`src/rtl/hv_job_seq_pkg.sv`:
```
// Shared definitions for the HV job sequencer: default widths and the
// state encoding, also used by the AXI-Lite register map.
package hv_job_seq_pkg;

    localparam int ADDR_W_DEF = 20;
    localparam int ITEM_W_DEF = 16;
    localparam int JOB_W_DEF  = 16;

    typedef enum logic [2:0] {
        S_IDLE = 3'd0,
        S_MATW = 3'd1,
        S_GAP  = 3'd2,
        S_RUN  = 3'd3,
        S_DONE = 3'd4
    } state_t;

endpackage

```
`src/rtl/hv_job_seq.sv`:
```
// Job sequencer: item-memory write phase, one gap cycle, then a run phase
// that counts completed output frames; all outputs are registered.
module hv_job_seq
    import hv_job_seq_pkg::*;
#(
    parameter int ADDR_W = ADDR_W_DEF,
    parameter int ITEM_W = ITEM_W_DEF,
    parameter int JOB_W  = JOB_W_DEF
) (
    input  logic              clk,
    input  logic              rst,
    input  logic              cfg_v,
    output logic              cfg_ready,
    input  logic [ADDR_W-1:0] cfg_ngram,
    input  logic [ADDR_W-1:0] cfg_iter,
    input  logic [ITEM_W-1:0] cfg_items,
    input  logic [JOB_W-1:0]  cfg_jobs,
    input  logic              abort,
    input  logic              frame_done,
    output logic              matw,
    output logic [ITEM_W-1:0] mat_a,
    output logic              run,
    output logic              last,
    output logic [ADDR_W-1:0] addr_j,
    output logic [ADDR_W-1:0] addr_i,
    output logic              busy,
    output logic              done,
    output logic [JOB_W-1:0]  jobs_done
);

    state_t            state;
    logic [ITEM_W-1:0] item_rem;
    logic [JOB_W-1:0]  job_rem;

    // Handshake: a start is taken on any rising edge where cfg_v and
    // cfg_ready are both high and abort is low; cfg_ready is high only in IDLE.
    always_ff @(posedge clk) begin
        if (rst) begin
            state     <= S_IDLE;
            matw      <= 1'b0;
            run       <= 1'b0;
            last      <= 1'b0;
            done      <= 1'b0;
            busy      <= 1'b0;
            cfg_ready <= 1'b1;
            mat_a     <= '0;
            addr_i    <= '0;
            addr_j    <= '0;
            jobs_done <= '0;
            item_rem  <= '0;
            job_rem   <= '0;
        end else if (abort) begin
            // counters and jobs_done are left as-is; a new start reloads them
            state     <= S_IDLE;
            matw      <= 1'b0;
            run       <= 1'b0;
            last      <= 1'b0;
            done      <= 1'b0;
            busy      <= 1'b0;
            cfg_ready <= 1'b1;
        end else begin
            case (state)
                S_IDLE: begin
                    if (cfg_v) begin
                        addr_j    <= cfg_ngram;
                        addr_i    <= cfg_iter;
                        item_rem  <= cfg_items;
                        job_rem   <= cfg_jobs;
                        jobs_done <= '0;
                        mat_a     <= '0;
                        busy      <= 1'b1;
                        cfg_ready <= 1'b0;
                        if (cfg_items != '0) begin
                            state <= S_MATW;
                            matw  <= 1'b1;
                        end else begin
                            state <= S_GAP;
                        end
                    end
                end
                S_MATW: begin
                    item_rem <= item_rem - 1'b1;
                    if (item_rem == ITEM_W'(1)) begin
                        state <= S_GAP;
                        matw  <= 1'b0;
                    end else begin
                        mat_a <= mat_a + 1'b1;
                    end
                end
                S_GAP: begin
                    if (job_rem == '0) begin
                        state <= S_DONE;
                        done  <= 1'b1;
                    end else begin
                        state <= S_RUN;
                        run   <= 1'b1;
                        last  <= (job_rem == JOB_W'(1));
                    end
                end
                S_RUN: begin
                    if (frame_done) begin
                        jobs_done <= jobs_done + 1'b1;
                        job_rem   <= job_rem - 1'b1;
                        if (job_rem == JOB_W'(1)) begin
                            state <= S_DONE;
                            run   <= 1'b0;
                            last  <= 1'b0;
                            done  <= 1'b1;
                        end else begin
                            last <= (job_rem == JOB_W'(2));
                        end
                    end
                end
                S_DONE: begin
                    state     <= S_IDLE;
                    done      <= 1'b0;
                    busy      <= 1'b0;
                    cfg_ready <= 1'b1;
                end
                default: begin
                    state     <= S_IDLE;
                    matw      <= 1'b0;
                    run       <= 1'b0;
                    last      <= 1'b0;
                    done      <= 1'b0;
                    busy      <= 1'b0;
                    cfg_ready <= 1'b1;
                end
            endcase
        end
    end

endmodule
```
`config.mk`:
```
export PLATFORM = ihp-sg13g2
export DESIGN_NAME = hv_job_seq
export DESIGN_NICKNAME = d
export VERILOG_FILES = /design/src/rtl/hv_job_seq_pkg.sv /design/src/rtl/hv_job_seq.sv
export SDC_FILE = /design/constraint.sdc
export NUM_CORES = 1
export LEC_CHECK = 0
export ABC_CLOCK_PERIOD_IN_PS = 1600
export BUFFER_PORTS_ARGS = -buffer_cell sg13g2_buf_2
export CAP_MARGIN = 20
export CORE_MARGIN = 24
export CORE_UTILIZATION = 55
export DETAILED_ROUTE_END_ITERATION = 7
export PLACE_DENSITY = 0.87
export SYNTH_ARGS = -nofsm -noshare
export SYNTH_HDL_FRONTEND = slang
export SYNTH_SLANG_ARGS = --single-unit
export TNS_END_PERCENT = 50
```
`constraint.sdc`:
```
create_clock -name clk -period 1.6 [get_ports clk]
set_input_delay 0.16 -clock clk [delete_from_list [all_inputs] [get_ports clk]]
set_output_delay 0.16 -clock clk [all_outputs]
set_load 0.05 [all_outputs]
```
# Word level (Yosys, flattened, before mapping)
# Index checks and enable logic that the tools add are counted.
dict set report totals {
  reg_bits 113
  latch_bits 0
  mem_bits_rw 0
  rom_bits 0
  in_bits 77
  output_inout_bits 78
  mem_count 0
}
dict set report classes {
  add_sub_neg 4
  multipliers 0
  div 0
  n_lt_le_gt_ge 0
  n_eq_ne 15
  shift 0
  n_mux 37
  bitwise 5
  n_reduce_logical 20
}
# cell count
set ops {}
lappend ops {{$pmux 16 s2} 4}
lappend ops {{$mux 16} 6}
lappend ops {{$add 16x1->16 const B} 2}
lappend ops {{$eq 16x1->1 const B} 2}
lappend ops {{$sub 16x1->16 const B} 2}
lappend ops {{$reduce_and 4->1} 6}
lappend ops {{$eq 16x2->1 const B} 1}
lappend ops {{$logic_not 16->1} 1}
lappend ops {{$ne 2x2->1 const B} 8}
lappend ops {{$reduce_bool 16->1} 1}
lappend ops {{$mux 3} 5}
lappend ops {{$mux 1} 14}
lappend ops {{$pmux 1 s3} 4}
lappend ops {{$pmux 3 s4} 1}
lappend ops {{$reduce_and 3->1} 3}
lappend ops {{$reduce_or 3->1} 3}
lappend ops {{$eq 3x2->1 const B} 2}
lappend ops {{$not 1->1} 5}
lappend ops {{$pmux 1 s2} 2}
lappend ops {{$reduce_bool 2->1} 2}
lappend ops {{$reduce_or 2->1} 2}
lappend ops {{$eq 3x1->1 const B} 1}
lappend ops {{$eq 3x3->1 const B} 1}
lappend ops {{$logic_not 3->1} 1}
lappend ops {{other kinds (2)} 2}

# Depth between registers and ports, before layout
# Gate-level depths: netlist (run 1).
dict set report logic_depth {
  depth_word 4
  ltp_mapped 9
}

# Least setup slack after synthesis (run 1)
# No wires, ideal clock.
dict set report synth_path {
  path_kind {reg2reg}
  from {register mat_a[5]}
  to {register mat_a[15]}
  setup_time_ns 0.124
  t_arrival_ns 1.274
  path_slack_ns 0.202
  stages_incl_launch_ff 8
  path_buffers 2
  cell_sequence {dfrbpq_1 > buf_2 > and4_1 > and4_1 > buf_1 > nand3_1 > or4_1 > a21oi_1}
}
dict set report synth_via {
  elab_chain_len 3
}
# item line_no
set synth_lines {}
lappend synth_lines {{start, declared} hv_job_seq.sv:21} ;# output logic [ITEM_W-1:0] mat_a,
lappend synth_lines {{start signal, assigned} hv_job_seq.sv:87} ;# mat_a <= mat_a + 1'b1;
lappend synth_lines {{$add 16x1->16} hv_job_seq.sv:87}
lappend synth_lines {{$mux 16} hv_job_seq.sv:83} ;# if (item_rem == ITEM_W'(1)) begin
lappend synth_lines {{$pmux 16 s2} hv_job_seq.sv:62} ;# case (state)
# No other way between the ends. The select of a mux whose other input is x is not followed.
# A chain may end at the register's enable or synchronous reset.

# Final worst setup path (run 1)
dict set report layout_path {
  from {register item_rem[6]}
  to {register mat_a[15]}
}
dict set report layout_via {
  elab_chain_len 3
}
# item line_no
set layout_lines {}
lappend layout_lines {{start, declared} hv_job_seq.sv:32} ;# logic [ITEM_W-1:0] item_rem;
lappend layout_lines {{start signal, assigned} hv_job_seq.sv:67} ;# item_rem <= cfg_items;
lappend layout_lines {{start signal, assigned} hv_job_seq.sv:82} ;# item_rem <= item_rem - 1'b1;
lappend layout_lines {{$eq 16x1->1} hv_job_seq.sv:83}
lappend layout_lines {{$ne 2x2->1 (no source line)} --}
lappend layout_lines {{$reduce_and 4->1 (no source line)} --}
# No other way between the ends.

==> results of run 1 <==
-- what timing repair did --
| item | 4_1_cts | 5_1_grt |
|---|---|---|
| setup endpoints to repair | 0 | 35 |
| hold endpoints to repair | 44 | 0 |
| gates resized for setup | 0 | 1 |
| setup buffers | 0 | 6 |
| hold buffers | 43 | 0 |
-- flip-flops by register name, indices dropped and copies added (netlist names) --
register	count
busy	1
done	1
state	3
cfg_ready	1
addr_i	20
mat_a	16
job_rem	16
matw	1
run	1
addr_j	20
jobs_done	16
last	1
item_rem	16
-- layout make-up --
type	count	area, um^2	area share (%)
Clock buffer	49	1500	9.61
Inverter	26	142	0.904
Sequential cell	113	5540	35.4
Clock inverter	15	81.6	0.522
Timing Repair Buffer	268	2670	17.0
Multi-Input combinational cell	518	4900	31.3
Tie cell	113	820	5.24
-- metrics by stage --
stage	area, um^2	setup WS (ps)
floorplan	11900	202
global placement	13300	168
detailed placement	13300	130
CTS	15600	97.5
global route	15600	1.71
finish	15600	134
-- how the worst max path moves through the flow --
stage,cells after the start,slack [ps],start,to
global route,7,2,state[0],job_rem[5]
detailed placement,6,130,item_rem[6],mat_a[3]
finish,7,130,item_rem[6],mat_a[15]
floorplan,7,200,mat_a[5],mat_a[15]
global placement,6,170,item_rem[6],mat_a[3]
CTS,5,100,state[0],jobs_done[3]
-- Yosys cell counts (all sizes together) --
cell    number
and4         5
xnor2        2
and2        11
or4         14
inv         26
and3         7
o21ai       55
nand2      107
nor2        57
nand3b       3
a21o         6
a21oi       93
nor3        21
or2         10
nand4       20
dfrbpq     113
a22oi       15
tiehi        1
or3         14
mux2         7
nor4        17
xor2         2
buf         53
nor2b        6
nand3       27
nand2b       9
a221oi      10
-- critical path, stage by stage (launching register included) --
cell and delay [ps]:
dfrbpq_1 200, nor4_1 280, nand4_1 260, o21ai_1 140
buf_2 120, buf_1 160, o21ai_1 110, a21oi_1 80
-- cells by family (layout without fill, tap and decap cells) --
logic type | Yosys count | after routing | synth area share, %
and+or+nand+nor | 328 | 328 | 27.0
buffers and inverters | 79 | 358 | 5.49
DFF | 113 | 113 | 50.1
AOI/OAI and AO/OA | 179 | 179 | 15.6
muxes | 7 | 7 | 1.15
other | 1 | 113 | 0.0657
xor gates and xnor gates | 4 | 4 | 0.526
-- layer usage --
layer   wire length [um]  share of wire [%]  GRT usage [%]
Metal5                61               0.21              0
Metal4              1710                6.0          0.814
Metal3             11100                 39           14.6
Metal2             15900                 55           29.1
-- power breakdown --
group	switching, uW	internal (uW)
Clock	1190	2990
Combinational	478	299
Sequential	59.3	3970
Total	1730	7250
==> results.ini, run 1 <==
[logic_synthesis]
yosys-top-cells-area=dfrbpq_1 50%, a21oi_1 7.6%, nand2_1 7.0%
synthDistinctLibCells=33
synth_warnings=1
syn_area_um2=11000
ys_ff_latch=113
yosys.area.top_type=dfrbpq_1
syn_area_per_cell_um2=15.5
ys_seq_area_share_pct=50.1
syn_inst=711
yosysTopAreaCellShare_pct=50.1

[global_route]
grt_pass1_vias=6425
grt_antenna_before_repair=0
grt_max_degree=17
grt_pass1_wl_um=44600
grt_use_total_pct=10.7
grt_overflow=0

[timing]
fmax_ghz=0.682
period_share_pct=91.6
rsz0062_at_grt=no
finalSetupTns_ps=0
worst_pin_slew_ps=379
drv_fanout=1
clock_skew_ps=18.1
final_hold_viol_count=0
slew_viol_final=0
fin_hold_ws_ps=22.5
maxSlewHeadroom_pct=84.9
setup_viol=0
fin_crit_ps=1470

[drt]
postRouteWirelength_um=28800
drc=0
final_antenna_net_count=0
vias=6493
drtPass1Iterations=5
drtIter0Drc=506
routedWlPerCell_um=26.1
drt-vias-per-instance=5.89

[critical_path]
rrSetupSlack_ps=130
r2r-start=item_rem[6]
critical_path_class=register to register
endpoint_kind=register
worstPathArrival_ps=1700
rr_endpoint=mat_a[15]
start_kind=register
reg2reg_depth=7
path_max_fanout=8
crit_required_ps=1840

[final_layout]
fin_cells=1102
layout_commonest_cell=buf_2
drive_gt1_share_pct=20.0
antenna_cells=0
areaGrowthSynthToFinish_pct=41.7
mostFrequentLayoutCells=161 x buf_2, 113 x dfrbpq_1, 113 x tiehi, 107 x nand2_1, 93 x a21oi_1
utilization_pct=81.2
layout.nets=1166
n_fill_cell=764

[power_and_ir_drop]
power.total_uw=8980
p_per_area_nw_per_um2=574
power.leakage_uw=0.347
irDropWorstVdd_mv=10.2

[clocking]
cts.sinks=113
clock_latency_ps=370
cts-root-buf=buf_8
clock_path_buffers=3
htreeDepth=5
cts_tree=done
cts_buffers=49
cts.clk_slew.worst_paths_ps=20

[worst_hold_path]
hold_start=cfg_jobs[4]
whs_endpoint=job_rem[4]
hp-class=input pin to register
worstHoldPathCells=3

[status]
status=finished, violations left
violations=fanout limit

[placed_design]
dp_hpwl_um=20700
port_buffers=154
gp_congestion=0.539
post-place-cells=989

[floorplanning]
die_h_um=190
die_x_um=190
rows=36
start_util_pct=57.3
n_tap_cell=0
core_area_um2=19300
ios=155
dieArea_um2=36000

[job]
maxCapViolCount=0

(Power assumes the default switching activity.)
==> run 2, diff against run 1 <==
--- a/config.mk
+++ b/config.mk
@@ -8,6 +8,7 @@
 export ABC_CLOCK_PERIOD_IN_PS = 1600
 export BUFFER_PORTS_ARGS = -buffer_cell sg13g2_buf_2
 export CAP_MARGIN = 20
+export CORE_ASPECT_RATIO = 1.5
 export CORE_MARGIN = 24
 export CORE_UTILIZATION = 55
 export DETAILED_ROUTE_END_ITERATION = 7
==> run 2 against run 1 <==
- the flow still finishes with violations (fanout limit)
- sequential cell count did not move
- combinational power fell by 0.6%
- clock skew fell by 1.5 ps
- core utilization fell by 1.3 points
- non-clock buffer count rose by 5
- count of clock-buffer cells in the layout did not move
- die area rose by 0.78%
- clock power fell by 1%
- sequential power barely moved
- final cell count rose by 0.45%
- first-iteration DRC count rose by 3.8%
- highest routed layer unchanged
==> results.ini, run 2 (synthesized netlist as in run 1, its figures left out) <==
[global_route]
grt_use_total_pct=10.4  ; was 10.7%
grt_pass1_wl_um=43300  ; was 44600 um
grt_pass1_vias=6428  ; was 6425
grt_antenna_before_repair=0  ; unchanged
grt_overflow=0  ; unchanged
grt_max_degree=17  ; unchanged

[final_layout]
mostFrequentLayoutCells=157 x buf_2, 113 x dfrbpq_1, 113 x tiehi, 107 x nand2_1, 93 x a21oi_1  ; was 161 x buf_2, 113 x dfrbpq_1, 113 x tiehi, 107 x nand2_1, 93 x a21oi_1
layout_commonest_cell=buf_2  ; unchanged
layout.nets=1171  ; was 1166
fin_cells=1107  ; was 1102
n_fill_cell=778  ; was 764
finalInstanceArea_um2=15700  ; was 15600 um^2
antenna_cells=0  ; unchanged
areaGrowthSynthToFinish_pct=42.3  ; was 41.7%
reg_top3=addr_i x20, addr_j x20  ; unchanged
drive_gt1_share_pct=19.4  ; was 20.0%

[power_and_ir_drop]
combPwrFrac_pct=8.7  ; about the same
power.leakage_uw=0.371  ; was 0.347 uW
power.switching_uw=1670  ; was 1730 uW
p_seq_share_pct=45.1  ; was 44.8%
p_int_uw=7250  ; about the same
irDropWorstVdd_mv=10.6  ; was 10.2 mV
p_per_area_nw_per_um2=568  ; was 574 nW/um^2
pwr-share-clk_pct=46.3  ; was 46.5%
power.total_uw=8930  ; was 8980 uW
p_sw_share_pct=18.7  ; was 19.3%

[critical_path]
endpoint_kind=register  ; unchanged
crit_required_ps=1820  ; was 1840 ps
path_max_fanout=8  ; unchanged
critical_path_class=register to register  ; unchanged
worstPathArrival_ps=1670  ; was 1700 ps
start_kind=register  ; unchanged
rrSetupSlack_ps=150  ; was 130 ps

[drt]
postRouteWirelength_um=28000  ; was 28800 um
final_antenna_net_count=0  ; unchanged
drc=0  ; unchanged
routedWlPerCell_um=25.3  ; was 26.1 um
drt-vias-per-instance=5.87  ; was 5.89
drtIter0Drc=525  ; was 506
drtPass1Iterations=4  ; was 5
vias=6501  ; was 6493

[timing]
fmax_ghz=0.690  ; was 0.682 GHz
fin_hold_ws_ps=16.8  ; was 22.5 ps
rsz0062_at_grt=yes  ; was no
final_hold_viol_count=0  ; unchanged
slew_viol_final=0  ; unchanged
fin_crit_ps=1450  ; was 1470 ps
clock_skew_ps=16.6  ; was 18.1 ps
setup_viol=0  ; unchanged
worst_pin_slew_ps=336  ; was 379 ps
finalSetupTns_ps=0  ; unchanged
drv_fanout=1  ; unchanged
period_share_pct=90.5  ; was 91.6%
maxSlewHeadroom_pct=86.6  ; was 84.9%

[placed_design]
post-place-cells=996  ; was 989
dp_hpwl_um=19900  ; was 20700 um
placed_cell_area_um2=13400  ; was 13300 um^2
port_buffers=154  ; unchanged
gp_congestion=0.547  ; was 0.539

[worst_hold_path]
hp-class=input pin to register  ; unchanged

[clocking]
cts_buffers=49  ; unchanged
cts_setup_buffers=0  ; unchanged
cts.sinks=113  ; unchanged
cts-root-buf=buf_8  ; unchanged
clock_path_buffers=3  ; unchanged
cts_tree=done  ; unchanged
htreeDepth=5  ; unchanged
clock_latency_ps=370  ; about the same
cts.clk_slew.worst_paths_ps=20  ; about the same

[floorplanning]
start_util_pct=56.1  ; was 57.3%
core_area_um2=19700  ; was 19300 um^2
rows=45  ; was 36
die_h_um=222  ; was 190 um
dieArea_um2=36300  ; was 36000 um^2
n_tap_cell=0  ; unchanged
die_x_um=164  ; was 190 um
ios=155  ; unchanged

[status]
violations=fanout limit  ; unchanged
status=finished, violations left  ; unchanged

[job]
maxCapViolCount=0  ; unchanged

-- run 2: cell type report --
type | count | area, um^2 | area share, %
clock buffer | 49 | 1500 | 9.57
clock inverter | 15 | 81.6 | 0.520
multi-input combinational | 518 | 4890 | 31.1
timing repair buffer | 273 | 2740 | 17.4
sequential | 113 | 5540 | 35.2
tie | 113 | 820 | 5.22
inverter | 26 | 142 | 0.901
-- run 2: timing repair --
| action | in CTS | in global routing |
|---|---|---|
| endpoints found under the setup margin | 0 | 3 |
| hold buffers | 44 | 3 |
| resized for setup | 0 | 1 |
| endpoints found under the hold margin | 44 | 3 |
-- run 2: stage by stage --
stage / setup WS [ps] / util (%)
after floorplan: 202 / -
after global placement: 243 / 67.8
after detailed placement: 194 / 67.9
after CTS: 179 / 79.6
after global routing: -2.89 / 79.9
final: 151 / 79.9
-- run 2: final timing paths --
check,from,endpoint,cells after the start
setup / recovery,state[2],addr_i[19],8
hold / removal,cfg_items[15],item_rem[15],3
setup reg to reg,state[2],addr_i[19],8
hold reg to reg,busy,busy,2
-- run 2: critical path, stage by stage, from the launching register on --
cell,delay [ps]
dfrbpq_1,220
or3_1,190
nor3_1,160
buf_4,180
buf_8,90
buf_2,80
buf_1,170
nand2_1,110
a21oi_1,80
-- run 2: metal layers --
layer	part of all wire, %	GRT usage (%)	wire length [um]
Metal3	41	15.2	11600
Metal2	53	27.1	14700
Metal4	5.9	0.761	1640
Metal5	0.011	0	3
-- run 2: power by group through the flow --
| stage | sequential (uW) | clock, uW | combinational (uW) |
|---|---|---|---|
| 6_report | 4030 | 4130 | 772 |
| 5_1_grt | 4030 | 4310 | 840 |
| 4_1_cts | 4020 | 4150 | 742 |
| 3_5_place_dp | 4050 | 0 | 671 |
| 3_3_place_gp | 4050 | 0 | 661 |
| 2_1_floorplan | 4120 | 0 | 369 |
==> run 3, diff against run 2 <==
--- a/config.mk
+++ b/config.mk
@@ -13,6 +13,7 @@
 export CORE_UTILIZATION = 55
 export DETAILED_ROUTE_END_ITERATION = 7
 export PLACE_DENSITY = 0.87
+export RECOVER_POWER = 100
 export SYNTH_ARGS = -nofsm -noshare
 export SYNTH_HDL_FRONTEND = slang
 export SYNTH_SLANG_ARGS = --single-unit
==> run 3 against run 2 <==
- the run still ends with fanout limit unresolved
- sequential cell count is the same
- count of clock-buffer cells in the layout is the same
- first-iteration DRC count shrank 5.9%
- worst setup slack lost 16 ps
- register-to-register slack lost 20 ps
- clock power is essentially flat
- final cell count is the same
- hold slack gained 0.85 ps
==> results.ini, run 3 (synthesized netlist as in run 1, its figures left out) <==
[drt]
postRouteWirelength_um=27900  ; was 28000 um
wl_metal3_um=11600  ; about the same
wl_metal2_um=14500  ; was 14700 um
drc=0  ; unchanged
drt-vias-per-instance=5.90  ; was 5.87
drtIter0Drc=494  ; was 525
wl_metal4_um=1780  ; was 1640 um
routedWlPerCell_um=25.2  ; was 25.3 um
drtPass1Iterations=4  ; unchanged
vias=6535  ; was 6501
final_antenna_net_count=0  ; unchanged

[worst_hold_path]
whs_endpoint=item_rem[15]  ; unchanged
worstHoldPathCells=3  ; unchanged
hp-class=input pin to register  ; unchanged
hold_start=cfg_items[15]  ; unchanged

[placed_design]
place_ws_ps=194  ; unchanged
port_buffers=154  ; unchanged
gp_congestion=0.547  ; unchanged
dp_hpwl_um=19900  ; unchanged
post-place-cells=996  ; unchanged

[critical_path]
endpoint_kind=register  ; unchanged
reg2reg_depth=8  ; unchanged
critical_path_class=register to register  ; unchanged
worstPathArrival_ps=1690  ; was 1670 ps
start_kind=register  ; unchanged
rrSetupSlack_ps=130  ; was 150 ps
rr_endpoint=addr_i[19]  ; unchanged
path_max_fanout=8  ; unchanged
r2r-start=state[2]  ; unchanged
crit_required_ps=1820  ; about the same

[clocking]
clock_path_buffers=3  ; unchanged
htreeDepth=5  ; unchanged
cts_buffers=49  ; unchanged
cts_setup_buffers=0  ; unchanged
cts-root-buf=buf_8  ; unchanged
cts.clk_slew.worst_paths_ps=20  ; about the same
cts_tree=done  ; unchanged
clock_latency_ps=370  ; about the same
cts.sinks=113  ; unchanged

[floorplanning]
ios=155  ; unchanged
die_h_um=222  ; unchanged
core_area_um2=19700  ; unchanged
die_x_um=164  ; unchanged
n_tap_cell=0  ; unchanged
rows=45  ; unchanged
start_util_pct=56.1  ; unchanged
dieArea_um2=36300  ; unchanged

[timing]
fin_crit_ps=1470  ; was 1450 ps
rsz0062_at_grt=yes  ; unchanged
drv_fanout=1  ; unchanged
slew_viol_final=0  ; unchanged
worst_pin_slew_ps=326  ; was 336 ps
maxSlewHeadroom_pct=87.0  ; was 86.6%
final_hold_viol_count=0  ; unchanged
fmax_ghz=0.683  ; was 0.690 GHz
fin_hold_ws_ps=17.7  ; was 16.8 ps
period_share_pct=91.6  ; was 90.5%
fin_ws_ps=135  ; was 151 ps
clock_skew_ps=16.1  ; was 16.6 ps
setup_viol=0  ; unchanged

[status]
violations=fanout limit  ; unchanged
status=finished, violations left  ; unchanged

[global_route]
grt_max_degree=17  ; unchanged
grt_pass1_vias=6428  ; unchanged
grt_use_total_pct=10.4  ; unchanged
grt_overflow=0  ; unchanged
grt_pass1_wl_um=43300  ; unchanged
grt_antenna_before_repair=0  ; unchanged

[final_layout]
drive_gt1_share_pct=12.4  ; was 19.4%
n_fill_cell=807  ; was 778
layout_commonest_cell=buf_1  ; was buf_2
fin_cells=1107  ; unchanged
antenna_cells=0  ; unchanged
layout.nets=1171  ; unchanged
areaGrowthSynthToFinish_pct=41.0  ; was 42.3%
mostFrequentLayoutCells=142 x buf_1, 113 x dfrbpq_1, 113 x tiehi, 107 x nand2_1, 93 x a21oi_1  ; was 157 x buf_2, 113 x dfrbpq_1, 113 x tiehi, 107 x nand2_1, 93 x a21oi_1
reg_top3=addr_i x20, addr_j x20  ; unchanged

[power_and_ir_drop]
power.leakage_uw=0.372  ; was 0.371 uW
p_per_area_nw_per_um2=573  ; was 568 nW/um^2
irDropWorstVdd_mv=10.8  ; was 10.6 mV

[job]
maxCapViolCount=0  ; unchanged

[run 3: changes by cell type in the layout (fill, tap and decap cells not counted)]
cell,change
buf_2,-77
nor3_1,+1
buf_1,+77
nor3_2,-1
[run 3: per-layer routing]
metal | GRT usage [%] | share of wire, %
Metal5 | 0 | 0.011
Metal4 | 0.761 | 6.4
Metal3 | 15.2 | 42
Metal2 | 27.1 | 52
[run 3: critical path, stage by stage, from the launching register on]
cell and delay (ps):
dfrbpq_1 220, or3_1 190, nor3_1 160, buf_4 180, buf_8 90, buf_2 80
buf_1 190, nand2_1 120, a21oi_1 80
[run 3: worst max-delay path by stage]
| stage | endpoint | slack [ps] | from | cells after the start |
|---|---|---|---|---|
| 2_1_floorplan | mat_a[15] | 200 | mat_a[5] | 7 |
| 3_3_place_gp | mat_a[11] | 240 | item_rem[6] | 7 |
| 3_5_place_dp | mat_a[9] | 190 | item_rem[6] | 7 |
| 4_1_cts | addr_j[0] | 180 | state[0] | 8 |
| 5_1_grt | mat_a[6] | -3 | item_rem[6] | 7 |
| 6_report | addr_i[19] | 130 | state[2] | 8 |
[run 3: timing repair]
action,4_1_cts,5_1_grt
setup endpoints to repair,0,3
gates resized for setup,0,1
hold buffers,44,3
hold endpoints to repair,44,3
[run 3: area by class of cell]
type	instances	area (um^2)	share of cell area, %
Inverter	26	142	0.909
Clock buffer	49	1500	9.66
Multi-Input combinational cell	518	4880	31.4
Tie cell	113	820	5.27
Timing Repair Buffer	273	2600	16.7
Clock inverter	15	81.6	0.524
Sequential cell	113	5540	35.6
[run 3: where the power goes]
| part | switching, uW | internal [uW] | total [uW] |
|---|---|---|---|
| combinational | 469 | 291 | 760 |
| sequential | 57.3 | 3970 | 4020 |
| clock | 1150 | 2980 | 4130 |
[run 3: metrics by stage]
step                      power (uW)  cell area (um^2)  utilization (%)  setup TNS [ps]
final                           8920             15600             79.1               0
after global routing            9170             15600             79.1           -2.89
after CTS                       8920             15700             79.6               0
after detailed placement        4720             13400             67.9               0
after global placement          4710             13300             67.8               0
after floorplan                 4490             11900                -               0
